`src/rtl/scan_chain_ctrl.sv`:
```
// scan_chain_ctrl: drives a chain of scan_dff cells through one structural test.
//   A stimulus pattern is shifted in MSB first, one functional capture edge is
//   issued, and the captured response is shifted out of the chain tail. The
//   response is then compared against an expected vector.
//
// Ports:
//   clk        system clock, rising edge
//   rst        asynchronous active-low reset
//   start      begin one test (sampled only while idle)
//   pattern_in stimulus; bit k ends up in chain cell k (cell 0 = head)
//   expected   expected capture response, same indexing
//   scan_out   q of the chain tail cell
//   mode       to all cells: 1 = shift, 0 = functional/capture
//   scan_in    to the head cell scan_in
//   busy       high while the chain is being loaded, captured and unloaded
//   done       one-cycle pulse when a test completes
//   pass       captured == expected, valid from done until the next start
//   captured   response unloaded from the chain, held until the next start
module scan_chain_ctrl #(
  parameter int unsigned CHAIN_LEN = 8
) (
  input  logic                 clk,
  input  logic                 rst,
  input  logic                 start,
  input  logic [CHAIN_LEN-1:0] pattern_in,
  input  logic [CHAIN_LEN-1:0] expected,
  input  logic                 scan_out,
  output logic                 mode,
  output logic                 scan_in,
  output logic                 busy,
  output logic                 done,
  output logic                 pass,
  output logic [CHAIN_LEN-1:0] captured
);

  localparam int unsigned CntW = $clog2(CHAIN_LEN + 1);

  typedef enum logic [2:0] {
    StIdle,
    StLoad,
    StCapture,
    StUnload,
    StDone
  } state_e;

  state_e               state_q, state_d;
  logic [CntW-1:0]      cnt_q, cnt_d;
  // Only the bits still to be shifted after the first one are kept; the MSB
  // is presented on scan_in directly from pattern_in at the start edge.
  logic [CHAIN_LEN-2:0] pat_q, pat_d;
  logic [CHAIN_LEN-1:0] exp_q, exp_d;
  logic                 mode_q, mode_d;
  logic                 scan_in_q, scan_in_d;
  logic                 busy_q, busy_d;
  logic                 done_q, done_d;
  logic                 pass_q, pass_d;
  logic [CHAIN_LEN-1:0] cap_q, cap_d;

  logic [CHAIN_LEN-1:0] cap_shift;
  logic                 last_bit;

  assign cap_shift = {cap_q[CHAIN_LEN-2:0], scan_out};
  assign last_bit  = (cnt_q == CntW'(CHAIN_LEN - 1));

  always_comb begin
    state_d   = state_q;
    cnt_d     = cnt_q;
    pat_d     = pat_q;
    exp_d     = exp_q;
    mode_d    = mode_q;
    scan_in_d = scan_in_q;
    busy_d    = busy_q;
    done_d    = 1'b0;
    pass_d    = pass_q;
    cap_d     = cap_q;

    case (state_q)
      StIdle: begin
        mode_d    = 1'b0;
        scan_in_d = 1'b0;
        if (start) begin
          state_d   = StLoad;
          pat_d     = pattern_in[CHAIN_LEN-2:0];
          exp_d     = expected;
          mode_d    = 1'b1;
          scan_in_d = pattern_in[CHAIN_LEN-1];
          cnt_d     = '0;
          busy_d    = 1'b1;
          cap_d     = '0;
          pass_d    = 1'b0;
        end
      end

      StLoad: begin
        if (last_bit) begin
          state_d   = StCapture;
          mode_d    = 1'b0;
          scan_in_d = 1'b0;
          cnt_d     = '0;
        end else begin
          cnt_d     = cnt_q + CntW'(1);
          scan_in_d = pat_q[CHAIN_LEN-2];
          pat_d     = pat_q << 1;
        end
      end

      StCapture: begin
        // Single functional edge happens while mode is low; re-enter shift.
        state_d = StUnload;
        mode_d  = 1'b1;
        cnt_d   = '0;
      end

      StUnload: begin
        scan_in_d = 1'b0;
        cap_d     = cap_shift;
        if (last_bit) begin
          state_d = StDone;
          mode_d  = 1'b0;
          busy_d  = 1'b0;
          done_d  = 1'b1;
          pass_d  = (cap_shift == exp_q);
        end else begin
          cnt_d = cnt_q + CntW'(1);
        end
      end

      StDone: begin
        state_d = StIdle;
      end

      default: begin
        state_d = StIdle;
      end
    endcase
  end

  always_ff @(posedge clk or negedge rst) begin
    if (!rst) begin
      state_q   <= StIdle;
      cnt_q     <= '0;
      pat_q     <= '0;
      exp_q     <= '0;
      mode_q    <= 1'b0;
      scan_in_q <= 1'b0;
      busy_q    <= 1'b0;
      done_q    <= 1'b0;
      pass_q    <= 1'b0;
      cap_q     <= '0;
    end else begin
      state_q   <= state_d;
      cnt_q     <= cnt_d;
      pat_q     <= pat_d;
      exp_q     <= exp_d;
      mode_q    <= mode_d;
      scan_in_q <= scan_in_d;
      busy_q    <= busy_d;
      done_q    <= done_d;
      pass_q    <= pass_d;
      cap_q     <= cap_d;
    end
  end

  assign mode     = mode_q;
  assign scan_in  = scan_in_q;
  assign busy     = busy_q;
  assign done     = done_q;
  assign pass     = pass_q;
  assign captured = cap_q;

endmodule

```
`config.mk`:
```
export PLATFORM = ihp-sg13g2
export DESIGN_NAME = scan_chain_ctrl
export DESIGN_NICKNAME = d
export VERILOG_FILES = /design/src/rtl/scan_chain_ctrl.sv
export SDC_FILE = /design/constraint.sdc
export NUM_CORES = 1
export LEC_CHECK = 0
export BUFFER_PORTS_ARGS = -buffer_cell sg13g2_buf_2
export CORE_UTILIZATION = 45
export CTS_CLUSTER_SIZE = 5
export DETAILED_ROUTE_END_ITERATION = 6
export GPL_ROUTABILITY_DRIVEN = 0
export PLACE_DENSITY = 0.77
export SYNTH_ARGS = -nofsm -noshare
export SYNTH_HDL_FRONTEND = slang
export SYNTH_SLANG_ARGS = --single-unit
```
`constraint.sdc`:
```
create_clock -name clk -period 2.1 [get_ports clk]
set_clock_uncertainty 0.05 [all_clocks]
set_input_delay 0.315 -clock clk [delete_from_list [all_inputs] [get_ports clk]]
set_output_delay 0.315 -clock clk [all_outputs]
set_load 0.1 [all_outputs]
```
==> impl_metrics.tcl, run 1 <==
set metrics [dict create \
    outcome "finished clean" \
    port_buffers 32 \
    tritoncts "done" \
    pin_count 33 \
    cts_max_level 3 \
    nets 209 \
    power.total_uw 2730 \
    postCtsHoldBufs 0 \
    avgViaCountPerCell 6.13 \
    hold_class "primary input to flop" \
    die_area_um2 13500 \
    antenna_left 0 \
    worstMarginPinSlew_ns 0.447 \
    antenna_found_initial 0 \
    post-cts-setup-buffers 0 \
    final_cell_mix "dfrbpq_1 (35), buf_2 (32), inv_1 (21)" \
    finalHoldViolCount 0 \
    irDropWorstVdd_uv 9480 \
    critPathCaptureType "flop" \
    setup_tns_ns 0 \
    dp_hpwl_mm 3.79 \
    clk_pin_slew_ns 0.04 \
    track_usage_pct 5.52 \
    cts_sinks 35 \
    grt_pass1_vias 1253 \
    setup_viol_count_final 0 \
    power.density_nw_per_um2 805 \
    synthCells 145 \
    syn_to_final_growth_pct 14.3 \
    initial_core_util_pct 46.3 \
    dr_total_vias 1177 \
    drt-total-wl_mm 4.92 \
    clk_latency_ns 0.22 \
    place_area_um2 3230 \
    syn_area_per_cell_um2 20.5 \
    wire_per_inst_um 25.6 \
    synth.distinct_cells 26 \
    timing.slew.headroom_pct 82.2 \
    p_leak_uw 0.205 \
    firstDrtPassIters 4 \
    dieHeight_um 116 \
    cts-resized-gates 0 \
    drv_fanout 0 \
    worstSetupPathType "flop to flop" \
    ys_top_cells_by_area "dfrbpq_1 (58%), mux2_1 (9.2%), a22oi_1 (4.0%)" \
    cp-start-kind "flop" \
    synth_top_cell_by_area "dfrbpq_1" \
    synthesis.nets 165 \
    yosysTopAreaCellShare_pct 57.8 \
    overflow 0 \
    clockRootBuffer "buf_4" \
    fp.coreArea_um2 6400 \
    cts_buffer_depth 2 \
    rsz0062_at_grt "false" \
    final_common_cell "dfrbpq_1" \
    required_ns 2.15 \
    fin_crit_sh_pct 71.7 \
    slew_viol_final 0 \
    cp_max_fo 8 \
    fmax_mhz 664 \
    rows 21 \
    finalInstanceArea_um2 3390 \
    worst_ep_arrival_time_ns 1.56 \
    taps 0 \
    ys_seq_area_share_pct 57.8 \
    drv_cap 0 \
    period_needed_ns 1.51 \
    ys_ff_latch 35 \
    drc 0 \
    yosysWarningCount 1 \
    drt_iter0_markers 90 \
    grt_pass1_wl_mm 8.11 \
    antenna_cells 0 \
    grt_max_degree 9 \
    synth_area_um2 2970 \
    die_w_um 116 \
    cts_buffers 9 \
    layout-drive-gt1-share_pct 25.5 \
]
registers in the layout (all words and copies together), names as in the netlist:
signal and cells:
captured 8, exp_q 8, pat_q 7, cnt_q 4, state_q 3, busy 1
done 1, mode 1, pass 1, scan_in 1
worst paths after layout:
check | startpoint | to | slack, ns | cells after the start
max | state_q[0] | pat_q[5] | 0.59 | 4
min | pattern_in[0] | pat_q[0] | 0.22 | 3
max reg2reg | state_q[0] | pat_q[5] | 0.59 | 4
min reg2reg | mode | mode | 0.25 | 2
max in group asynchronous | rst | captured[6] | 1.18 | 3
min in group asynchronous | rst | pat_q[6] | 0.29 | 1
synth_stat cells:
cell	n
nor2b_2	1
a22oi_1	11
a21oi_1	2
nor3_2	1
buf_2	2
a221oi_1	3
nand2b_2	1
xnor2_1	6
buf_4	4
nand3b_1	3
a21o_1	1
o21ai_1	9
dfrbpq_1	35
mux2_2	5
nand3_1	4
inv_1	16
and2_1	1
or2_1	2
buf_1	1
nor3_1	2
nor2_1	8
mux2_1	15
xor2_1	4
nand2_1	4
nor2b_1	3
nor4_1	1
power by group:
group / switching [uW] / internal [uW] / total (uW)
combinational: 592 / 391 / 983
sequential: 140 / 1290 / 1430
clock: 154 / 164 / 318
total: 886 / 1840 / 2730
worst max-delay path, stage by stage (launching register included):
cell      delay (ns)
dfrbpq_1        0.26
nor2b_2         0.22
nand2b_2        0.18
o21ai_1         0.42
mux2_1          0.25
per-layer routing:
layer   track usage, %  wire length [um]  vias up  share of wire, %
Metal5               0                 0        -                 0
Metal4               0                84        0               1.7
Metal3            9.08              2360       23                48
Metal2            13.6              2470      534                50
Metal1               -                 -      620                 -
cells by family (layout without fill, tap and decap cells):
group,count (synthesis),after routing,synth area share (%)
flops,35,35,57.8
compound gates,26,26,9.28
simple gates,31,31,9.73
buf+inv,23,70,5.75
xor+xnor,10,10,4.89
mux,20,20,12.5
final cells by class:
cell class	instances	area, um^2
Inverter	16	87.1
Clock inverter	5	27.2
Multi-Input combinational cell	87	1080
Fill cell	365	3010
Sequential cell	35	1710
Timing Repair Buffer	40	348
Clock buffer	9	131
through the flow:
stage	utilization, %	hold slack [ns]	setup WS [ns]	cells
4_1_cts	52.9	0.210	0.600	192
2_1_floorplan	-	0.226	0.965	145
3_3_place_gp	50.5	0.239	0.675	178
5_1_grt	52.9	0.219	0.458	192
6_report	52.9	0.221	0.593	192
3_5_place_dp	50.5	0.242	0.593	178
Note: power is estimated with default switching activity, not from simulation.
==> run 2: changes to the inputs <==
Settings changed: ABC_AREA set to 1, PLACE_DENSITY 0.77 to 0.8.
Clock period 2.1 ns to 1.2 ns, I/O delays scaled along.
==> impl_metrics.tcl, run 2 <==
set metrics [dict create \
    layout.cells.non_filler 243 \
    grt_max_degree 9 \
    hold_class "primary input to flop" \
    critPathCaptureType "flop" \
    drc 0 \
    track_usage_pct 5.10 \
    ys_top_cells_by_area "dfrbpq_1 (58%), o21ai_1 (7.7%), nand2_1 (7.1%)" \
    dieHeight_um 116 \
    final_cell_mix "dfrbpq_1 (35), buf_2 (35), inv_1 (34)" \
    finalHoldViolCount 0 \
    cp_num_buf_inv 4 \
    synth.distinct_cells 21 \
    cp_max_fo 8 \
    rows 21 \
    crit_chain "inv_1, nand3_1, buf_4, buf_1, buf_1, mux2_1" \
    initial_core_util_pct 46.3 \
    crit_path_start "state_q[1]" \
    outcome "finished clean" \
    period_needed_ns 1.11 \
    syn_to_final_growth_pct 20.1 \
    firstDrtPassIters 4 \
    timing.slew.headroom_pct 90.4 \
    cts_buffer_depth 2 \
    dr_total_vias 1268 \
    yosysWarningCount 1 \
    antenna_left 0 \
    dp.cells 227 \
    r2r_slack_ns 0.09 \
    cp_slowest_stage_delay_ns 0.23 \
    synth_top_cell_by_area "dfrbpq_1" \
    grt_pass1_wl_mm 7.55 \
    fmax_mhz 902 \
    timing.rr.start "state_q[1]" \
    power.density_nw_per_um2 1360 \
    die_area_um2 13500 \
    die_w_um 116 \
    antenna_found_initial 0 \
    cts_buffers 9 \
    synthCells 181 \
    cp-start-kind "flop" \
    dp_hpwl_mm 3.70 \
    drt_iter0_markers 47 \
    layout-drive-gt1-share_pct 22.2 \
    required_ns 1.25 \
    clockRootBuffer "buf_4" \
    drv_fanout 0 \
    drt-total-wl_mm 4.74 \
    clk_pin_slew_ns 0.04 \
    taps 0 \
    synth_common_cells "dfrbpq_1 (35), inv_1 (29), nand2_1 (29), o21ai_1 (25), nor2_1 (20)" \
    pin_count 33 \
    hold_start "pattern_in[0]" \
    critPathSlowestCell "dfrbpq_1" \
    ys_ff_latch 35 \
    p_leak_uw 0.196 \
    antenna_cells 0 \
    yosysTopAreaCellShare_pct 57.9 \
    nets 260 \
    slew_viol_final 0 \
    syn_area_per_cell_um2 16.4 \
    cts_max_level 3 \
    port_buffers 32 \
    wire_per_inst_um 19.5 \
    overflow 0 \
    synth_ff_type "dfrbpq_1" \
    grt_pass1_vias 1281 \
    setup_viol_count_final 0 \
    irDropWorstVdd_uv 21400 \
    tritoncts "done" \
    drv_cap 0 \
    worstMarginPinSlew_ns 0.241 \
    worstSetupPathType "flop to flop" \
    worst_ep_arrival_time_ns 1.16 \
    cpMostUsedCell "buf_1" \
    avgViaCountPerCell 5.22 \
    fin_crit_sh_pct 92.3 \
    synth_area_um2 2960 \
    critPathTopFamily "buffers and inverters" \
    place_area_um2 3370 \
    finalInstanceArea_um2 3560 \
    ys_seq_area_share_pct 57.9 \
    synthesis.nets 201 \
    yosysMostFrequentCell "dfrbpq_1" \
    fp.coreArea_um2 6400 \
    fillerInstances 365 \
    cts_sinks 35 \
    clk_latency_ns 0.22 \
]
[run 2: cell types whose count changed after synthesis, sizes merged, moves of 3 or more]
| cell | previous run | this run |
|---|---|---|
| nand3b | 3 | 0 |
| nor2b | 4 | 1 |
| a22oi | 11 | 1 |
| buf | 7 | 4 |
| nor2 | 8 | 22 |
| inv | 16 | 29 |
| nand2 | 4 | 32 |
| mux2 | 20 | 6 |
| a221oi | 3 | 0 |
| a21oi | 2 | 11 |
| o21ai | 9 | 25 |
[run 2: worst register-to-register path, stage delays in order (launching register included)]
cell and delay [ns]:
dfrbpq_1 0.23, inv_1 0.07, nand3_1 0.06, buf_4 0.11, buf_1 0.09, buf_1 0.19, mux2_1 0.20
[run 2: kinds of logic (layout without fill, tap and decap cells)]
| group | after synthesis | after routing | synth area share [%] |
|---|---|---|---|
| buf+inv | 33 | 95 | 6.92 |
| xor+xnor | 6 | 6 | 2.94 |
| simple gates | 63 | 63 | 16.8 |
| compound gates | 38 | 38 | 11.8 |
| flops | 35 | 35 | 57.9 |
| mux | 6 | 6 | 3.67 |
[run 2: path summary, 6_finish.rpt]
kind                               endpoint  cells after the start
worst max-delay path               exp_q[3]                      6
worst min-delay path               pat_q[0]                      3
worst max register to register     exp_q[3]                      6
worst min register to register  captured[7]                      2
max in group asynchronous        state_q[0]                      3
min in group asynchronous          exp_q[1]                      1
[run 2: cell type report]
| cell class | instances | area (um^2) | share of cell area (%) |
|---|---|---|---|
| Clock inverter | 5 | 27.2 | 0.765 |
| Timing Repair Buffer | 52 | 481 | 13.5 |
| Clock buffer | 9 | 131 | 3.67 |
| Inverter | 29 | 158 | 4.44 |
| Sequential cell | 35 | 1710 | 48.2 |
| Multi-Input combinational cell | 113 | 1050 | 29.4 |
[run 2: metrics by stage]
stage | power, uW | setup WS [ns] | hold WS [ns] | TNS [ns] | util (%)
final | 4840 | 0.0919 | 0.0761 | 0 | 55.6
after global routing | 5090 | -0.0118 | 0.0609 | -0.0232 | 55.6
after CTS | 4840 | 0.0389 | 0.0676 | 0 | 55.2
after detailed placement | 4290 | 0.0743 | 0.228 | 0 | 52.7
after global placement | 4250 | 0.101 | 0.226 | 0 | 52.7
after floorplan | 3850 | 0.107 | 0.217 | 0 | -
[run 2: report_power, final]
part	total (uW)	switching, uW	internal [uW]
registers	2480	210	2270
clock network	547	261	287
logic	1810	1200	609
[run 2: timing repair]
action                     4_1_cts  5_1_grt
setup buffers                    0        2
setup endpoints to repair        0       17
hold buffers                     0        0
resized for setup                0        2
[run 2: routing by layer]
| layer | global-route usage, % | wire (um) | vias to the layer above |
|---|---|---|---|
| Metal1 | - | - | 720 |
| Metal2 | 14.1 | 2780 | 532 |
| Metal3 | 7.23 | 1910 | 16 |
| Metal4 | 0 | 50 | 0 |
| Metal5 | 0 | 0 | - |
==> run 3: changes to the inputs <==
Settings changed: PLACE_DENSITY 0.8 to 0.73.
==> impl_metrics.tcl, run 3 (same netlist as run 2, synthesis figures left out) <==
set metrics [dict create \
    drt-total-wl_mm 4.83 \
    setup_viol_count_final 0 \
    fmax_mhz 905 \
    cts_sinks 35 \
    cts_buffer_depth 2 \
    dr_total_vias 1285 \
    avgViaCountPerCell 5.35 \
    critPathCaptureType "flop" \
    syn_to_final_growth_pct 18.5 \
    die_w_um 116 \
    clk_pin_slew_ns 0.04 \
    grt_pass1_vias 1285 \
    drv_cap 0 \
    grt_max_degree 9 \
    drv_fanout 0 \
    required_ns 1.25 \
    worstSetupPathType "flop to flop" \
    overflow 0 \
    layout-drive-gt1-share_pct 22.1 \
    track_usage_pct 5.19 \
    period_needed_ns 1.11 \
    worst_ep_arrival_time_ns 1.15 \
    power.total_uw 4820 \
    rows 21 \
    tritoncts "done" \
    fp.coreArea_um2 6400 \
    outcome "finished clean" \
    slew_viol_final 0 \
    power.density_nw_per_um2 1370 \
    metal4_length_um 78 \
    drt_iter0_markers 80 \
    clk_latency_ns 0.22 \
    cts_max_level 3 \
    worstMarginPinSlew_ns 0.237 \
    wl_metal2_mm 2.70 \
    finalHoldViolCount 0 \
    setup_tns_ns 0 \
    postCtsHoldBufs 0 \
    antenna_left 0 \
    hold_class "primary input to flop" \
    dieHeight_um 116 \
    antenna_found_initial 0 \
    taps 0 \
    clockRootBuffer "buf_4" \
    initial_core_util_pct 46.3 \
    die_area_um2 13500 \
    routed.top_layer "Metal5" \
    wire_per_inst_um 20.1 \
    final_cell_mix "dfrbpq_1 (35), inv_1 (34), buf_2 (33)" \
    cp-start-kind "flop" \
    firstDrtPassIters 4 \
    cp_max_fo 8 \
    grt_pass1_wl_mm 7.65 \
    dp_hpwl_mm 3.75 \
    irDropWorstVdd_uv 15800 \
    fin_crit_sh_pct 92.1 \
    timing.slew.headroom_pct 90.5 \
    port_buffers 32 \
    pin_count 33 \
    rsz0062_at_grt "false" \
    final_common_cell "dfrbpq_1" \
    nets 257 \
    p_leak_uw 0.201 \
    wl_metal3_mm 2.04 \
    cts_buffers 9 \
    antenna_cells 0 \
    drc 0 \
]
==> run 3: changes by cell type in the layout (fill, tap and decap cells not counted), moves of 2 or more <==
cell / change
nor2_1: -2
nor2_2: +2
buf_2: -2
buf_8: -2
==> run 3: worst max-delay path, stage by stage (launching register included) <==
cell,delay [ns]
dfrbpq_1,0.20
nor2_1,0.09
nand3_1,0.12
buf_1,0.16
buf_1,0.19
mux2_1,0.18
==> run 3: where the power goes <==
part | internal (uW) | switching (uW) | total (uW)
clock network | 287 | 275 | 562
registers | 2270 | 197 | 2460
logic | 575 | 1220 | 1800
==> run 3: routing by layer <==
| metal | global-route usage, % | vias up |
|---|---|---|
| Metal5 | 0 | - |
| Metal4 | 0 | 2 |
| Metal3 | 8.14 | 17 |
| Metal2 | 13.3 | 552 |
| Metal1 | - | 714 |
==> run 3: final cells by class <==
| type | instances | area, um^2 |
|---|---|---|
| inverter | 29 | 158 |
| multi-input combinational | 113 | 1060 |
| fill | 349 | 2890 |
| sequential | 35 | 1710 |
| clock inverter | 5 | 27.2 |
| timing repair buffer | 49 | 423 |
| clock buffer | 9 | 131 |
==> run 3: per-stage QoR <==
stage	hold slack (ns)	cells	instance area, um^2	util, %	setup WS [ns]
global placement	0.227	225	3330	52.0	0.0572
detailed placement	0.235	225	3330	52.0	0.0491
CTS	0.0846	239	3480	54.4	0.0314
global route	0.0789	240	3510	54.8	0.00964
floorplan	0.217	181	2960	-	0.107
finish	0.0890	240	3510	54.8	0.0947
==> run 3: path summary, 6_finish.rpt <==
kind	slack, ns	end	cells past startpoint	start
worst min register to register	0.24	captured[7]	2	captured[7]
worst min-delay path	0.09	pat_q[0]	3	pattern_in[0]
worst max register to register	0.09	exp_q[4]	5	state_q[2]
min in group asynchronous	0.12	scan_in	1	rst
max in group asynchronous	0.67	state_q[2]	2	rst
worst max-delay path	0.09	exp_q[4]	5	state_q[2]
==> run 3: repair_timing <==
| action | 4_1_cts | 5_1_grt |
|---|---|---|
| gates resized for setup | 0 | 5 |
| setup buffers | 0 | 1 |
| setup endpoints to repair | 0 | 14 |
